This design was run with a modified .lib file in place of the original IHP SG13G2 PDK's. Gate delays, capacitances and power were changed (see the excerpt below), so these are not the results of the original IHP SG13G2. The PDK's .lef, .gds and wire RC files are unchanged.

===== config.mk =====
export PLATFORM = ihp-sg13g2
export DESIGN_NAME = pc_sequencer
export DESIGN_NICKNAME = d
export VERILOG_FILES = /design/src/rtl/pc_sequencer.sv
export SDC_FILE = /design/constraint.sdc
export NUM_CORES = 1
export LEC_CHECK = 0
export BUFFER_PORTS_ARGS = -buffer_cell sg13g2_buf_2
export CAP_MARGIN = 20
export CORE_ASPECT_RATIO = 0.75
export CORE_MARGIN = 25
export CORE_UTILIZATION = 31
export DETAILED_ROUTE_END_ITERATION = 10
export GPL_TIMING_DRIVEN = 0
export LIB_FILES = /design/modified/sg13g2_stdcell_typ_1p20V_25C.lib
export PLACE_DENSITY = 0.68
export RECOVER_POWER = 100
export REMOVE_ABC_BUFFERS = 1
export SLEW_MARGIN = 20
export SYNTH_ARGS = -nofsm -noshare
export SYNTH_HDL_FRONTEND = slang
export SYNTH_SLANG_ARGS = --single-unit

===== constraint.sdc =====
create_clock -name Clk -period 0.8 [get_ports Clk]
set_input_delay 0.04 -clock Clk [delete_from_list [all_inputs] [get_ports Clk]]
set_output_delay 0.04 -clock Clk [all_outputs]
set_load 0.02 [all_outputs]

===== src/rtl/pc_sequencer.sv =====
// rtl/pc_sequencer.sv - next-PC and fetch-stage controller for the five-stage pipeline
// Optional performance counters are enabled by defining PC_SEQ_PERF_EN.
module pc_sequencer #(
  parameter logic [31:0] RESET_VECTOR = 32'h0000_0000,
  parameter int          LOAD_STALL   = 1
) (
  input  logic        Clk,
  input  logic        Reset,
  input  logic [31:0] PCResult,
  input  logic        BranchTaken,
  input  logic [31:0] BranchTarget,
  input  logic        Jump,
  input  logic [31:0] JumpTarget,
  input  logic        LoadUse,
  input  logic        IMemReady,
  input  logic        Halt,
  output logic [31:0] Address,
  output logic        PC_Write,
  output logic        IFID_Write,
  output logic        IFID_Flush,
  output logic        IDEX_Bubble,
  output logic        AlignErr,
  output logic        Halted,
  output logic [31:0] StallCycles,
  output logic [31:0] FlushCount
);

  localparam logic [1:0] S_RUN   = 2'd0;
  localparam logic [1:0] S_STALL = 2'd1;
  localparam logic [1:0] S_HALT  = 2'd2;

  localparam logic [2:0] STALL_RELOAD = 3'(LOAD_STALL - 1);

  logic [1:0]  state, next_state;
  logic [2:0]  cnt, next_cnt;
  logic        set_align;
  logic        redirect, misaligned;
  logic [31:0] target, seq_addr;

  assign redirect   = Jump | BranchTaken;
  assign target     = Jump ? JumpTarget : BranchTarget;
  assign misaligned = |target[1:0];
  assign seq_addr   = PCResult + 32'd4;

  always_comb begin
    Address     = seq_addr;
    PC_Write    = 1'b0;
    IFID_Write  = 1'b0;
    IFID_Flush  = 1'b0;
    IDEX_Bubble = 1'b0;
    Halted      = 1'b0;
    next_state  = S_RUN;
    next_cnt    = 3'd0;
    set_align   = 1'b0;
    if (!Reset) begin
      Address     = RESET_VECTOR;
      IFID_Flush  = 1'b1;
      IDEX_Bubble = 1'b1;
    end else if (state == S_HALT) begin
      Halted      = 1'b1;
      IDEX_Bubble = 1'b1;
      next_state  = S_HALT;
    end else if (state == S_RUN && Halt) begin
      next_state = S_HALT;
    end else if (redirect) begin
      // A redirect abandons the in-flight fetch and any pending stall.
      IFID_Write = 1'b1;
      IFID_Flush = 1'b1;
      if (misaligned) begin
        set_align  = 1'b1;
        next_state = S_HALT;
      end else begin
        Address  = target;
        PC_Write = 1'b1;
      end
    end else if (state == S_STALL) begin
      IDEX_Bubble = 1'b1;
      next_cnt    = cnt - 3'd1;
      next_state  = (cnt <= 3'd1) ? S_RUN : S_STALL;
    end else if (LoadUse) begin
      IDEX_Bubble = 1'b1;
      if (LOAD_STALL > 1) begin
        next_cnt   = STALL_RELOAD;
        next_state = S_STALL;
      end
    end else if (!IMemReady) begin
      IFID_Write = 1'b1;
      IFID_Flush = 1'b1;
    end else begin
      PC_Write   = 1'b1;
      IFID_Write = 1'b1;
    end
  end

  always_ff @(posedge Clk or negedge Reset) begin
    if (!Reset) begin
      state    <= S_RUN;
      cnt      <= 3'd0;
      AlignErr <= 1'b0;
    end else begin
      state    <= next_state;
      cnt      <= next_cnt;
      AlignErr <= AlignErr | set_align;
    end
  end

`ifdef PC_SEQ_PERF_EN
  logic [31:0] stall_q, flush_q;

  always_ff @(posedge Clk or negedge Reset) begin
    if (!Reset) begin
      stall_q <= 32'd0;
      flush_q <= 32'd0;
    end else begin
      if (!PC_Write && state != S_HALT && stall_q != 32'hFFFF_FFFF)
        stall_q <= stall_q + 32'd1;
      if (IFID_Flush && flush_q != 32'hFFFF_FFFF)
        flush_q <= flush_q + 32'd1;
    end
  end

  assign StallCycles = stall_q;
  assign FlushCount  = flush_q;
`else
  assign StallCycles = 32'd0;
  assign FlushCount  = 32'd0;
`endif

endmodule


===== ihp-sg13g2_excerpts/config.mk =====
# Excerpt of ihp-sg13g2/config.mk
# The design's config.mk overrides what is set with ?=.
export DONT_USE_CELLS += \
sg13g2_lgcp_1 \
sg13g2_sighold \
sg13g2_slgcp_1 \
sg13g2_dfrbp_2
export IO_PLACER_V ?= Metal2
export IO_PLACER_H ?= Metal3
export MIN_ROUTING_LAYER    ?= Metal2
export MAX_ROUTING_LAYER    ?= Metal5

===== ihp-sg13g2_excerpts/tech.lef =====
# Excerpt of ihp-sg13g2/lef/sg13g2_tech.lef
LAYER Metal1
  TYPE ROUTING ;
  DIRECTION HORIZONTAL ;
  PITCH 0.42 ;
  WIDTH 0.16 ;
END Metal1
LAYER Metal2
  TYPE ROUTING ;
  DIRECTION VERTICAL ;
  PITCH 0.48 ;
  WIDTH 0.20 ;
END Metal2
LAYER Metal3
  TYPE ROUTING ;
  DIRECTION HORIZONTAL ;
  PITCH 0.42 ;
  WIDTH 0.20 ;
END Metal3
LAYER Metal4
  TYPE ROUTING ;
  DIRECTION VERTICAL ;
  PITCH 0.48 ;
  WIDTH 0.20 ;
END Metal4
LAYER Metal5
  TYPE ROUTING ;
  DIRECTION HORIZONTAL ;
  PITCH 0.42 ;
  WIDTH 0.20 ;
END Metal5
# Excerpt of ihp-sg13g2/lef/sg13g2_stdcell.lef
SITE CoreSite
  CLASS CORE ;
  SIZE 0.48 BY 3.78 ;
END CoreSite

===== ihp-sg13g2_excerpts/setRC.tcl =====
# Excerpt of ihp-sg13g2/setRC.tcl
# kohm/um and pF/um, for estimates until the routed wires are extracted.
set_layer_rc -layer Metal2 -resistance 2.53519E-03 -capacitance 1.69121E-04
set_layer_rc -layer Metal3 -resistance 1.54329E-03 -capacitance 1.82832E-04
set_layer_rc -layer Metal4 -resistance 6.31424E-04 -capacitance 1.66454E-04
set_layer_rc -layer Metal5 -resistance 6.84051E-04 -capacitance 8.57431E-05
set_wire_rc -signal -resistance 2.07259E-03 -capacitance 1.73072E-04
set_wire_rc -clock -resistance 2.48603E-03 -capacitance 1.44812E-04

===== ihp-sg13g2_excerpts/modified/cells.lib =====
/* modified .lib: these are not the original PDK's values */
/* An excerpt, not the whole library; the values are the modified ones that the flow read. It holds,
   for a selection of cell families, the type with the most instances after synthesis (run 1). Some
   cells of the worst setup path after synthesis (run 1) are included. Some of that path's arcs have
   their delay table, with only the index points near the path's slews and loads. Of an arc's
   conditions, only those that set its delay on the path are kept. Further tables are examples, with
   their first few index points only. Everything else is left out. */
/* /design/modified/sg13g2_stdcell_typ_1p20V_25C.lib (modified) */
library (sg13g2_stdcell_typ_1p20V_25C) {
  delay_model : table_lookup;
  capacitive_load_unit (1,pf);
  leakage_power_unit : "1pW";
  time_unit : "1ns";
  voltage_unit : "1V";
  nom_voltage : 1.2;
  power_lut_template (POWER_7x7ds1) {
    variable_1 : input_transition_time;
    variable_2 : total_output_net_capacitance;
  }
  lu_table_template (TIMING_DELAY_7x7ds1) {
    variable_1 : input_net_transition;
    variable_2 : total_output_net_capacitance;
  }
  cell (sg13g2_a21oi_1) {
    area : 9.072;
    cell_leakage_power : 122.49;
    pin (Y) {
      direction : "output";
      function : "!((A1*A2)+B1)";
      max_capacitance : 0.3;
      timing () {
        related_pin : "A2";
        timing_sense : negative_unate;
        timing_type : combinational;
        cell_rise (TIMING_DELAY_7x7ds1) {
          index_1 ("0.0186, 0.0966");
          index_2 ("0.001, 0.0234");
          values ( \
            "0.0445059, 0.151025", \
            "0.0673308, 0.177906" \
          );
        }
      }
    }
    pin (A1) {
      direction : "input";
      capacitance : 0.00235086;
    }
    pin (A2) {
      direction : "input";
      capacitance : 0.0023786;
    }
    pin (B1) {
      direction : "input";
      capacitance : 0.00224507;
    }
  }
  cell (sg13g2_and2_1) {
    area : 9.072;
    cell_leakage_power : 140.362;
    pin (X) {
      direction : "output";
      function : "(A*B)";
      max_capacitance : 0.3;
      timing () {
        related_pin : "A";
        timing_sense : positive_unate;
        timing_type : combinational;
        cell_rise (TIMING_DELAY_7x7ds1) {
          index_1 ("0.0186, 0.0966");
          index_2 ("0.001, 0.0234, 0.039");
          values ( \
            "0.0364636, 0.0742951, 0.0983318", \
            "0.054168, 0.0925348, 0.11653" \
          );
        }
      }
    }
    pin (A) {
      direction : "input";
      capacitance : 0.00223745;
    }
    pin (B) {
      direction : "input";
      capacitance : 0.00223179;
    }
  }
  cell (sg13g2_buf_1) {
    area : 7.2576;
    cell_leakage_power : 99.2853;
    pin (X) {
      direction : "output";
      function : "A";
      max_capacitance : 0.3;
      internal_power () {
        related_pin : "A";
        rise_power (POWER_7x7ds1) {
          index_1 ("0.0186, 0.0966, 0.174");
          index_2 ("0.001, 0.0234, 0.039");
          values ( \
            "0.00634301, 0.00679811, 0.00678642", \
            "0.00604179, 0.00641481, 0.00650006", \
            "0.00608395, 0.0063576, 0.00636717" \
          );
        }
      }
    }
    pin (A) {
      direction : "input";
      capacitance : 0.00192388;
    }
  }
  cell (sg13g2_buf_8) {
    area : 23.5872;
    pin (X) {
      direction : "output";
      function : "A";
      max_capacitance : 2.4;
      timing () {
        related_pin : "A";
        timing_sense : positive_unate;
        timing_type : combinational;
        cell_rise (TIMING_DELAY_7x7ds1) {
          index_1 ("0.0966, 0.174");
          index_2 ("0.001, 0.1872, 0.312");
          values ( \
            "0.0824371, 0.147572, 0.186043", \
            "0.104083, 0.170945, 0.209334" \
          );
        }
      }
    }
    pin (A) {
      direction : "input";
      capacitance : 0.00728091;
    }
  }
  cell (sg13g2_dfrbpq_1) {
    area : 48.9888;
    cell_leakage_power : 413.518;
    pin (Q) {
      direction : "output";
      function : "IQ";
      max_capacitance : 0.3;
      timing () {
        related_pin : "CLK";
        timing_sense : non_unate;
        timing_type : rising_edge;
        cell_rise (TIMING_DELAY_7x7ds1) {
          index_1 ("0.0186, 0.0966");
          index_2 ("0.001, 0.0234, 0.039");
          values ( \
            "0.0984766, 0.13958, 0.166869", \
            "0.122146, 0.163612, 0.190974" \
          );
        }
      }
    }
    pin (CLK) {
      direction : "input";
      capacitance : 0.00185569;
    }
    pin (D) {
      direction : "input";
      capacitance : 0.000951145;
    }
    pin (RESET_B) {
      direction : "input";
      capacitance : 0.00340806;
    }
    ff (IQ,IQN) {
      clear : "RESET_B'";
      clocked_on : "CLK";
      next_state : "D";
    }
  }
  cell (sg13g2_inv_1) {
    area : 5.4432;
    cell_leakage_power : 45.3623;
    pin (Y) {
      direction : "output";
      function : "!(A)";
      max_capacitance : 0.3;
      timing () {
        related_pin : "A";
        timing_sense : negative_unate;
        timing_type : combinational;
        cell_rise (TIMING_DELAY_7x7ds1) {
          index_1 ("0.0186, 0.0966, 0.174");
          index_2 ("0.001, 0.0234, 0.039");
          values ( \
            "0.0141896, 0.0585789, 0.0884145", \
            "0.027485, 0.0878915, 0.118916", \
            "0.0341269, 0.111111, 0.145754" \
          );
        }
      }
    }
    pin (A) {
      direction : "input";
      capacitance : 0.00206456;
    }
  }
  cell (sg13g2_mux2_1) {
    area : 18.144;
    cell_leakage_power : 364.582;
    pin (X) {
      direction : "output";
      function : "(!S*A0)+(S*A1)";
      max_capacitance : 0.3;
      timing () {
        related_pin : "A0";
        timing_sense : positive_unate;
        timing_type : combinational;
        cell_rise (TIMING_DELAY_7x7ds1) {
          index_1 ("0.0186, 0.0966, 0.174");
          index_2 ("0.001, 0.0234, 0.039");
          values ( \
            "0.0404365, 0.076582, 0.0993018", \
            "0.0586134, 0.0949291, 0.117698", \
            "0.0709826, 0.107755, 0.130598" \
          );
        }
      }
      internal_power () {
        related_pin : "S";
        rise_power (POWER_7x7ds1) {
          index_1 ("0.0186, 0.0966");
          index_2 ("0.001, 0.0234");
          values ( \
            "0.00707988, 0.00737675", \
            "0.00700864, 0.00729045" \
          );
        }
      }
    }
    pin (A0) {
      direction : "input";
      capacitance : 0.00261372;
    }
    pin (A1) {
      direction : "input";
      capacitance : 0.00271153;
    }
    pin (S) {
      direction : "input";
      capacitance : 0.00474729;
    }
  }
  cell (sg13g2_nand4_1) {
    area : 10.8864;
    cell_leakage_power : 115.38;
    pin (Y) {
      direction : "output";
      function : "!(A*B*C*D)";
      max_capacitance : 0.3;
      timing () {
        related_pin : "D";
        timing_sense : negative_unate;
        timing_type : combinational;
        cell_fall (TIMING_DELAY_7x7ds1) {
          index_1 ("0.0186, 0.0966");
          index_2 ("0.001, 0.0234");
          values ( \
            "0.0506033, 0.159143", \
            "0.0663643, 0.176891" \
          );
        }
      }
    }
    pin (A) {
      direction : "input";
      capacitance : 0.00269877;
    }
    pin (B) {
      direction : "input";
      capacitance : 0.00282972;
    }
    pin (C) {
      direction : "input";
      capacitance : 0.00284733;
    }
    pin (D) {
      direction : "input";
      capacitance : 0.00281938;
    }
  }
  cell (sg13g2_nor2_1) {
    area : 7.2576;
    cell_leakage_power : 71.3142;
    pin (Y) {
      direction : "output";
      function : "!(A+B)";
      max_capacitance : 0.3;
    }
    pin (A) {
      direction : "input";
      capacitance : 0.00234132;
    }
    pin (B) {
      direction : "input";
      capacitance : 0.00224768;
    }
  }
  cell (sg13g2_nor4_2) {
    area : 21.7728;
    pin (Y) {
      direction : "output";
      function : "!(A+B+C+D)";
      max_capacitance : 0.6;
      timing () {
        related_pin : "C";
        timing_sense : negative_unate;
        timing_type : combinational;
        cell_rise (TIMING_DELAY_7x7ds1) {
          index_1 ("0.0186, 0.0966, 0.174");
          index_2 ("0.001, 0.0468");
          values ( \
            "0.0466597, 0.186918", \
            "0.0587342, 0.200241", \
            "0.0668508, 0.212628" \
          );
        }
      }
    }
    pin (A) {
      direction : "input";
      capacitance : 0.00443434;
    }
    pin (B) {
      direction : "input";
      capacitance : 0.00440221;
    }
    pin (C) {
      direction : "input";
      capacitance : 0.00436749;
    }
    pin (D) {
      direction : "input";
      capacitance : 0.00426116;
    }
  }
  cell (sg13g2_o21ai_1) {
    area : 9.072;
    cell_leakage_power : 146.902;
    pin (Y) {
      direction : "output";
      function : "!((A1+A2)*B1)";
      max_capacitance : 0.3;
      timing () {
        related_pin : "A1";
        timing_sense : negative_unate;
        timing_type : combinational;
        cell_rise (TIMING_DELAY_7x7ds1) {
          index_1 ("0.0186, 0.0966, 0.174");
          index_2 ("0.001, 0.0234");
          values ( \
            "0.0407733, 0.136412", \
            "0.0581625, 0.15618", \
            "0.0694692, 0.173097" \
          );
        }
      }
    }
    pin (A1) {
      direction : "input";
      capacitance : 0.00256238;
    }
    pin (A2) {
      direction : "input";
      capacitance : 0.00253886;
    }
    pin (B1) {
      direction : "input";
      capacitance : 0.00243932;
    }
  }
  cell (sg13g2_or2_1) {
    area : 9.072;
    cell_leakage_power : 113.746;
    pin (X) {
      direction : "output";
      function : "(A+B)";
      max_capacitance : 0.3;
      timing () {
        related_pin : "A";
        timing_sense : positive_unate;
        timing_type : combinational;
        cell_rise (TIMING_DELAY_7x7ds1) {
          index_1 ("0.0186, 0.0966");
          index_2 ("0.001, 0.0234, 0.039");
          values ( \
            "0.0479117, 0.10399, 0.140908", \
            "0.0795008, 0.136024, 0.172987" \
          );
        }
      }
    }
    pin (A) {
      direction : "input";
      capacitance : 0.00232062;
    }
    pin (B) {
      direction : "input";
      capacitance : 0.00215929;
    }
  }
  cell (sg13g2_tielo) {
    area : 7.2576;
    cell_leakage_power : 44.543;
    pin (L_LO) {
      direction : "output";
      function : "0";
    }
  }
  cell (sg13g2_xor2_1) {
    area : 14.5152;
    cell_leakage_power : 225.477;
    pin (X) {
      direction : "output";
      function : "(A^B)";
      max_capacitance : 0.3;
      timing () {
        related_pin : "B";
        timing_sense : positive_unate;
        timing_type : combinational;
        when : "!A";
        cell_fall (TIMING_DELAY_7x7ds1) {
          index_1 ("0.0186, 0.0966, 0.174");
          index_2 ("0.001, 0.0234");
          values ( \
            "0.0688198, 0.120595", \
            "0.0953513, 0.148354", \
            "0.113418, 0.167754" \
          );
        }
      }
      internal_power () {
        related_pin : "B";
        rise_power (POWER_7x7ds1) {
          index_1 ("0.0186, 0.0966, 0.174");
          index_2 ("0.001, 0.0234, 0.039");
          values ( \
            "0.00601146, 0.00565724, 0.00547412", \
            "0.00542192, 0.00537496, 0.00525664", \
            "0.00529025, 0.00530816, 0.00522133" \
          );
        }
      }
    }
    pin (A) {
      direction : "input";
      capacitance : 0.00505584;
    }
    pin (B) {
      direction : "input";
      capacitance : 0.00451934;
    }
  }
}

(results with the modified .lib)
# The excerpt's cells in the synthesized netlist (run 1)

Cells by type:

| cell                          | number | area of all instances (µm²) |
|---|---|---|
| buf_1                         | 72     | 522.5 |
| mux2_1                        | 29     | 526.2 |
| a21oi_1                       | 28     | 254.0 |
| o21ai_1                       | 26     | 235.9 |
| xor2_1                        | 24     | 348.4 |
| nor2_1                        | 23     | 166.9 |
| and2_1                        | 12     | 108.9 |
| nand4_1                       | 11     | 119.8 |
| dfrbpq_1                      | 6      | 293.9 |
| inv_1                         | 4      | 21.8 |
| buf_8                         | 2      | 47.2 |
| or2_1                         | 2      | 18.1 |
| nor4_2                        | 1      | 21.8 |
| tielo                         | 1      | 7.3 |
| types not in the excerpt (14) | 62     | 665.8 |
| total                         | 303    | 3358.4 |

# Cell delays on the worst setup path before layout (run 1)

Ideal clock, no wire load.

Path type: in2out
Arrival at the input port: 0.0400 ns

Arc by arc:

| cell    | pins    | transitions  | input slew (ns) | output load (pF) | arc delay (ns) |
|---|---|---|---|---|---|
| nand4_1 | D -> Y  | rise -> fall | 0.0000          | 0.0114           | 0.0969 |
| nor4_2  | C -> Y  | fall -> rise | 0.0965          | 0.0250           | 0.1328 |
| buf_8   | A -> X  | rise -> rise | 0.1378          | 0.0280           | 0.1035 |
| nand3_1 | B -> Y  | rise -> fall | 0.0289          | 0.0044           | 0.0474 |
| xor2_1  | B -> X  | fall -> fall | 0.0380          | 0.0023           | 0.0785 |
| a21oi_1 | A2 -> Y | fall -> rise | 0.0329          | 0.0200           | 0.1397 |

Arrival: 0.6389 ns
Data required time: 0.7600 ns
Path slack: 0.1211 ns

(results with the modified .lib)
==> impl_metrics.py, run 1 <==
metrics = {
    "timing": {
        "max_freq_mhz": 1220,
        "fin_crit_sh": 1.02,
        "relSlewSlack": 0.921,
        "maxSlewViolCount": 0,
        "holdWs_ns": 0.0669,
        "setup_tns_ns": -0.0840,
        "worst_pin_slew_ns": 0.199,
        "setup_viol": 18,
        "hold_violations": 0,
        "layout_min_cycle_time_ns": 0.818,
        "layout_setup_ws_ns": -0.0179,
        "drv_fanout": 0,
        "fin_skew_ns": 0.00525,
        "rsz0062_at_grt": "true",
    },
    "place": {
        "io_buffer_count": 140,
        "placed_cells": 453,
        "routabilityCongestion": 0.600,
        "place_ws_ns": -0.562,
        "placed_cell_area_sq_um": 4650,
        "dpl.hpwl_microns": 12200,
    },
    "global_route": {
        "antenna_found_initial": 0,
        "overflow": 0,
        "grt_max_degree": 9,
        "grt_pass1_wl_microns": 19900,
        "track_usage": 0.0760,
        "grt_pass1_vias": 2527,
    },
    "routing": {
        "detailroute.via_count": 2379,
        "via_per_inst": 4.90,
        "wl_per_cell_microns": 30.0,
        "drt_iter0_markers": 123,
        "ant_nets": 0,
        "drc": 0,
        "first_pass_iters": 4,
        "routed_wl_microns": 14600,
    },
    "logic_synthesis": {
        "yosys_register_bits": 6,
        "ys_top_cells_by_count": "buf_1 (72), mux2_1 (29), a21oi_1 (28), o21ai_1 (26), xor2_1 (24)",
        "yosysTopAreaCellShare": 0.157,
        "yosys.area_share.simple": 0.254,
        "synthMuxAreaShare": 0.163,
        "synth-compound-area-share": 0.165,
        "avgSynthCellArea_sq_um": 11.1,
        "synth_comb_area_leader": "simple AND/OR/NAND/NOR gates",
        "synth_top_area_cell": "mux2_1",
        "yosysWarnings": 1,
        "yosysMostFrequentCell": "buf_1",
        "yosysSeqAreaShare": 0.0875,
        "netlist_area_sq_um": 3360,
        "synth_ff_type": "dfrbpq_1",
        "synth_cell_types": 28,
        "synth_xor_area_frac": 0.134,
        "synth.area.top_cells": "mux2_1 (16%), buf_1 (16%), xor2_1 (10%), dfrbpq_1 (8.8%), a21oi_1 (7.6%)",
        "syn_inst": 303,
    },
    "critical_path": {
        "crit_arrival_ns": 0.78,
        "path_max_fanout": 6,
        "end_kind": "primary output",
        "critPathKind": "in -> out",
        "ff2ff_setup_slack_ns": 0.37,
        "start_kind": "input pin",
        "required_ns": 0.76,
    },
    "layout": {
        "instances_no_fill": 486,
        "diodes": 0,
        "post-route-util": 0.574,
        "multi_input_area_sq_um": 2500,
        "design_area_sq_um": 5970,
        "fin_nets": 591,
        "regArea_sq_um": 298,
        "final_layout_size_suffix_gt1_frac": 0.395,
        "syn_to_final_growth_pct": 77.7,
        "fillers": 605,
    },
    "power": {
        "power.switching_mw": 0.573,
        "combPwrFrac": 0.623,
        "clkPwrFrac": 0.124,
        "p_int_mw": 1.16,
        "ir_drop_v": 0.00457,
        "swShare": 0.331,
        "seq_power_share": 0.252,
        "p_per_area_nw_per_um2": 290,
        "power_mw": 1.73,
        "power.leakage_nw": 276,
    },
    "clocking": {
        "clk-insertion-delay-late_ns": 0.14,
        "cts_tree": "done",
        "cts_sinks": 6,
        "clk_pin_slew_worst_paths_ns": 0.03,
        "ctsHoldBuffers": 0,
        "root_buffer": "buf_4",
        "cts-htree-levels": 1,
        "clock_path_buffers": 2,
        "cts_buffers": 3,
    },
    "die": {
        "die_w_microns": 170,
        "initial_core_util": 0.323,
        "die-area_sq_um": 23800,
        "taps": 0,
        "num_rows": 23,
        "ios": 205,
        "dieHeight_microns": 140,
        "core_sq_um": 10400,
    },
    "run_status": {
        "outcome": "complete, but fails checks",
        "violations": "negative setup slack",
    },
    "job": {
        "maxCapViolations": 0,
    },
    "worst_hold_path": {
        "hold_path.class": "in -> reg",
    },
}
## cells in the final DEF, fill, tap and decap left out, types with 12 or more instances in the layout
cell type / n
buf_1: 37
a21oi_1: 21
and2_1: 12
buf_2: 112
xor2_1: 24
buf_8: 35
o21ai_1: 26
nor2_1: 12
mux2_1: 29
tielo: 64
## critical path: stages
cell and delay [ns]:
buf_2 0.06, nand3_1 0.08, nor4_2 0.11, buf_8 0.10, buf_8 0.06, nand4_1 0.07
xor2_1 0.10, a21oi_1 0.06, buf_2 0.09
## registers in the layout, indices dropped and copies added (netlist names)
register / count
AlignErr: 1
cnt: 3
state: 2
## layer usage
layer | global-route usage | share of wire | vias to the layer above | wire [microns]
Metal3 | 0.117 | 0.41 | 46 | 5940
Metal5 | 0 | 0 | - | 0
Metal2 | 0.196 | 0.58 | 1049 | 8420
Metal4 | 0 | 0.015 | 0 | 215
Metal1 | - | - | 1284 | -
## repair_timing
item	4_1_cts	5_1_grt
resized for setup	90	31
pin swaps	39	13
setup endpoints to repair	32	33
setup buffers	28	4
## final timing paths
check,start,end,cells past startpoint
worst min register to register,cnt[0],cnt[0],1
worst min-delay path,BranchTaken,state[0],4
max in group asynchronous,Reset,cnt[2],3
worst max-delay path,PCResult[10],Address[24],9
worst max register to register,state[1],AlignErr,5
min in group asynchronous,Reset,state[0],3
## layout make-up
cell class / instances / area share
Tie cell: 64 / 0.0778
Multi-Input combinational cell: 212 / 0.419
Inverter: 4 / 0.00365
Clock buffer: 3 / 0.00729
Sequential cell: 6 / 0.0498
Timing Repair Buffer: 197 / 0.442
## power groups by stage
stage                     Combinational [mW]  Clock, mW  Sequential, mW
after floorplan                        0.392          0           0.440
after global placement                 0.748          0           0.439
after detailed placement               0.786          0           0.439
after CTS                              0.992      0.217           0.437
after global routing                    1.16      0.235           0.437
final                                   1.08      0.215           0.437
## kinds of logic (layout without fill, tap and decap cells)
group,Yosys count,in the layout
other,1,64
muxes,30,30
AOI/OAI and AO/OA,59,59
buffers and inverters,84,204
DFF,6,6
and+or+nand+nor,92,92
xor gates and xnor gates,31,31
Power figures use the tool's default switching activity.
==> inputs of run 2 (changes only) <==
CORE_MARGIN = 30   (was 25)
(results with the modified .lib)
==> impl_metrics.py, run 2 (synthesis results as in run 1) <==
metrics = {
    "run_status": {
        "outcome": "complete, but fails checks",
        "violations": "negative setup slack",
    },
    "routing": {
        "wl_metal3_microns": 6150,
        "first_pass_iters": 4,
        "routed-wl-metal4_microns": 206,
        "detailroute.via_count": 2357,
        "via_per_inst": 4.95,
        "drt_iter0_markers": 122,
        "wl_per_cell_microns": 31.9,
        "ant_nets": 0,
        "drt-metal2-wl_microns": 8850,
        "routed_wl_microns": 15200,
        "drc": 0,
    },
    "global_route": {
        "grt_pass1_vias": 2554,
        "antenna_found_initial": 0,
        "track_usage": 0.0707,
        "grt_pass1_wl_microns": 20800,
        "grt_max_degree": 9,
        "overflow": 0,
    },
    "layout": {
        "fillers": 630,
        "largest_register": "cnt",
        "mostFrequentLayoutCell": "buf_2",
        "final_layout_size_suffix_gt1_frac": 0.380,
        "diodes": 0,
        "top_regs": "cnt x3, state x2, AlignErr x1",
        "layout_common_cells": "buf_2 (111), tielo (64), buf_1 (36), mux2_1 (29), buf_8 (29)",
        "syn_to_final_growth_pct": 70.2,
        "largest_register_ff_count": 3,
        "fin_nets": 581,
    },
    "power": {
        "combPwrFrac": 0.616,
        "power.leakage_nw": 280,
        "power.switching_mw": 0.566,
        "ir_drop_v": 0.00369,
        "p_per_area_nw_per_um2": 294,
        "clkPwrFrac": 0.125,
        "power_mw": 1.68,
        "seq_power_share": 0.260,
        "p_int_mw": 1.12,
        "swShare": 0.337,
    },
    "critical_path": {
        "critPathKind": "reg -> out",
        "crit_arrival_ns": 0.80,
        "start_kind": "flop",
        "end_kind": "primary output",
        "path_max_fanout": 8,
        "required_ns": 0.76,
    },
    "clocking": {
        "clk_pin_slew_worst_paths_ns": 0.03,
        "clk-insertion-delay-late_ns": 0.13,
        "cts_tree": "done",
        "ctsHoldBuffers": 0,
        "clock_path_buffers": 2,
        "root_buffer": "buf_4",
        "cts_sinks": 6,
        "cts-htree-levels": 1,
        "cts_buffers": 3,
    },
    "timing": {
        "maxSlewViolCount": 0,
        "fin_skew_ns": 0.00116,
        "rsz0062_at_grt": "true",
        "worst_pin_slew_ns": 0.184,
        "drv_fanout": 0,
        "setup_tns_ns": -0.289,
        "layout_setup_ws_ns": -0.0386,
        "fin_crit_sh": 1.05,
        "holdWs_ns": 0.0700,
        "max_freq_mhz": 1190,
        "setup_viol": 15,
        "relSlewSlack": 0.927,
        "layout_min_cycle_time_ns": 0.839,
        "hold_violations": 0,
    },
    "place": {
        "io_buffer_count": 140,
        "dpl.hpwl_microns": 13400,
        "routabilityCongestion": 0.611,
    },
    "die": {
        "initial_core_util": 0.323,
        "die_w_microns": 180,
        "core_sq_um": 10400,
        "ios": 205,
        "num_rows": 23,
        "taps": 0,
        "die-area_sq_um": 27100,
        "dieHeight_microns": 150,
    },
    "job": {
        "maxCapViolations": 0,
    },
    "worst_hold_path": {
        "hold_path.class": "in -> reg",
    },
}
-- run 2: changes by cell type in the layout (fill, tap and decap cells not counted), sizes merged --
| cell | change |
|---|---|
| buf | -10 |
-- run 2: routing by layer --
metal / up-vias / part of all wire / track usage
Metal1: 1259 / - / -
Metal2: 1062 / 0.58 / 0.187
Metal3: 36 / 0.40 / 0.105
Metal4: 0 / 0.014 / 0.00168
Metal5: - / 0 / 0
-- run 2: worst paths after layout --
kind                        startpoint          end  slack (ns)  cells after the start
max                           state[1]  Address[24]       -0.04                      9
min                        BranchTaken       cnt[0]        0.07                      4
max reg2reg                   state[1]       cnt[2]        0.38                      4
max in group asynchronous        Reset     state[0]        0.42                      3
min in group asynchronous        Reset       cnt[0]        0.36                      3
min reg2reg                     cnt[0]       cnt[0]        0.16                      1
-- run 2: power by group through the flow --
stage          sequential, mW  clock (mW)  combinational (mW)
2_1_floorplan           0.440           0               0.392
3_3_place_gp            0.439           0               0.753
3_5_place_dp            0.439           0               0.792
4_1_cts                 0.437       0.216               0.976
5_1_grt                 0.437       0.228                1.11
6_report                0.437       0.209                1.04
-- run 2: area by class of cell --
| cell class | instances | area, sq um | area share |
|---|---|---|---|
| multi-input cells | 212 | 2500 | 0.438 |
| repair buffers | 187 | 2390 | 0.418 |
| tie cells | 64 | 464 | 0.0812 |
| flip-flops and latches | 6 | 296 | 0.0517 |
| clock buffers | 3 | 43.5 | 0.00762 |
| inverters | 4 | 21.8 | 0.00381 |
-- run 2: worst max-delay path, stage by stage, from the launching register on --
cell and delay [ns]:
dfrbpq_2 0.11, nor2_2 0.03, nor2_2 0.02, or2_2 0.13, buf_8 0.08, buf_16 0.06, buf_16 0.06, o21ai_1 0.05
a21oi_1 0.03, buf_2 0.09
-- run 2: stage by stage --
step / instances / util / instance area, sq um / worst slack, ns
after floorplan: 286 / - / 3190 / -0.0789
after global placement: 426 / 0.429 / 4460 / -0.626
after detailed placement: 452 / 0.447 / 4640 / -0.507
after CTS: 474 / 0.535 / 5560 / -0.0680
after global routing: 476 / 0.550 / 5720 / -0.0959
final: 476 / 0.550 / 5720 / -0.0386
-- run 2: what timing repair did --
item | CTS | global route
setup buffers | 20 | 6
setup endpoints to repair | 32 | 32
pin swaps | 36 | 8
resized for setup | 82 | 23
==> inputs of run 3 (changes only) <==
MAX_ROUTING_LAYER = Metal4   (was not set)
PLACE_DENSITY = 0.71   (was 0.68)
(results with the modified .lib)
==> impl_metrics.py, run 3 (synthesis results as in run 1) <==
metrics = {
    "job": {
        "maxCapViolations": 0,
    },
    "timing": {
        "rsz0062_at_grt": "true",
        "max_freq_mhz": 1190,
        "relSlewSlack": 0.931,
        "maxSlewViolCount": 0,
        "layout_setup_ws_ns": -0.0419,
        "layout_min_cycle_time_ns": 0.842,
        "fin_skew_ns": 0.000869,
        "drv_fanout": 0,
        "hold_violations": 0,
        "worst_pin_slew_ns": 0.172,
        "fin_crit_sh": 1.05,
        "setup_viol": 18,
    },
    "critical_path": {
        "critPathSlowestCell": "or2_2",
        "ff2ff_setup_slack_ns": 0.22,
        "regToRegStartpoint": "state[1]",
        "path_max_fanout": 8,
        "startpoint": "state[1]",
        "r2r_cells": 8,
        "end_kind": "primary output",
        "r2r-end": "AlignErr",
        "slowest_delay_ns": 0.14,
        "cp_cell_sequence": "nor2_2, nor2_2, or2_2, buf_8, buf_16, buf_16, o21ai_1, a21oi_1, buf_2",
        "start_kind": "flop",
        "required_ns": 0.76,
        "crit_arrival_ns": 0.80,
        "timing.critical_path.to": "Address[24]",
        "critPathKind": "reg -> out",
    },
    "clocking": {
        "cts-htree-levels": 1,
        "clk_pin_slew_worst_paths_ns": 0.03,
        "cts_sinks": 6,
        "cts_tree": "done",
        "clock_path_buffers": 2,
        "cts_buffers": 3,
        "clk-insertion-delay-late_ns": 0.13,
        "root_buffer": "buf_4",
    },
    "routing": {
        "ant_nets": 0,
        "wl_per_cell_microns": 31.3,
        "first_pass_iters": 4,
        "routed-wl-metal4_microns": 61,
        "wl_metal3_microns": 5940,
        "drc": 0,
        "detailroute.via_count": 2280,
        "drt_iter0_markers": 141,
        "via_per_inst": 4.87,
        "drt-metal2-wl_microns": 8670,
        "routed_wl_microns": 14700,
    },
    "layout": {
        "largest_register": "cnt",
        "fillers": 632,
        "largest_register_ff_count": 3,
        "mostFrequentLayoutCell": "buf_2",
        "post-route-util": 0.511,
        "diodes": 0,
        "final_layout_size_suffix_gt1_frac": 0.370,
        "syn_to_final_growth_pct": 58.0,
        "top_regs": "cnt x3, state x2, AlignErr x1",
        "layout_common_cells": "buf_2 (124), tielo (64), mux2_1 (29), o21ai_1 (26), a21oi_1 (25)",
        "instances_no_fill": 468,
        "fin_nets": 573,
    },
    "place": {
        "dpl.hpwl_microns": 13300,
        "io_buffer_count": 140,
        "placed_cells": 453,
        "routabilityCongestion": 0.763,
    },
    "power": {
        "seq_power_share": 0.273,
        "p_per_area_nw_per_um2": 302,
        "combPwrFrac": 0.597,
        "p_int_mw": 1.06,
        "power.leakage_nw": 295,
        "ir_drop_v": 0.00490,
        "power.switching_mw": 0.548,
        "swShare": 0.341,
        "clkPwrFrac": 0.130,
    },
    "die": {
        "dieHeight_microns": 150,
        "taps": 0,
        "ios": 205,
        "core_sq_um": 10400,
        "die_w_microns": 180,
        "initial_core_util": 0.323,
        "num_rows": 23,
        "die-area_sq_um": 27100,
    },
    "global_route": {
        "track_usage": 0.0947,
        "grt_pass1_wl_microns": 19700,
        "antenna_found_initial": 0,
        "grt_max_degree": 9,
        "overflow": 0,
        "grt_pass1_vias": 2445,
    },
    "run_status": {
        "violations": "negative setup slack",
        "outcome": "complete, but fails checks",
    },
    "worst_hold_path": {
        "hold_path.class": "in -> reg",
    },
}
run 3: power groups by stage:
| stage | Combinational, mW | Sequential, mW | Clock [mW] |
|---|---|---|---|
| after CTS | 0.850 | 0.437 | 0.215 |
| after global placement | 0.752 | 0.439 | 0 |
| after detailed placement | 0.790 | 0.439 | 0 |
| final | 0.957 | 0.437 | 0.209 |
| after global routing | 1.03 | 0.437 | 0.237 |
| after floorplan | 0.392 | 0.440 | 0 |
run 3: critical path: cells and delay by family (launching register included):
family	cells	cell delay (ns)
buffers and inverters	4	0.29
and+or+nand+nor	3	0.19
AOI/OAI and AO/OA	2	0.08
DFF	1	0.11
run 3: layout make-up:
cell class                      count  area [sq um]  share of cell area
Sequential cell                     6           298              0.0561
Multi-Input combinational cell    212          2450               0.461
Clock buffer                        3          43.5             0.00821
Tie cell                           64           464              0.0876
Inverter                            4          21.8             0.00410
Timing Repair Buffer              179          2030               0.383
run 3: worst min path at each step:
stage                      startpoint  endpoint  slack, ns  cells after the start
after floorplan                 Reset  state[1]       0.09                      2
after global placement         cnt[0]    cnt[0]       0.15                      1
after detailed placement       cnt[0]    cnt[0]       0.15                      1
after CTS                 BranchTaken    cnt[0]       0.07                      4
after global routing      BranchTaken    cnt[0]       0.09                      4
final                     BranchTaken    cnt[0]       0.08                      4
run 3: through the flow:
stage	TNS, ns	total power, mW	hold WS, ns	area (sq um)	setup WS, ns
6_report	-0.257	1.60	0.0760	5310	-0.0419
5_1_grt	-1.53	1.70	0.0881	5310	-0.0904
4_1_cts	-1.11	1.50	0.0682	4990	-0.0631
3_5_place_dp	-11.46	1.23	0.153	4650	-0.567
3_3_place_gp	-18.99	1.19	0.151	4460	-0.611
2_1_floorplan	-1.89	0.832	0.0885	3190	-0.0789
run 3: per-layer routing:
layer	global-route usage	share of wire	up-vias
Metal1	-	-	1250
Metal2	0.179	0.59	1013
Metal3	0.102	0.41	17
Metal4	0	0.0042	0
Metal5	-	0	-
run 3: what timing repair did:
action                                  in CTS  in global routing
endpoints found under the setup margin      32                 34
cloned                                       0                  0
hold endpoints to repair                     0                  0
setup buffers                               14                  1
pin swaps                                    9                  9
hold buffers                                 0                  0
gates resized for setup                     33                 37
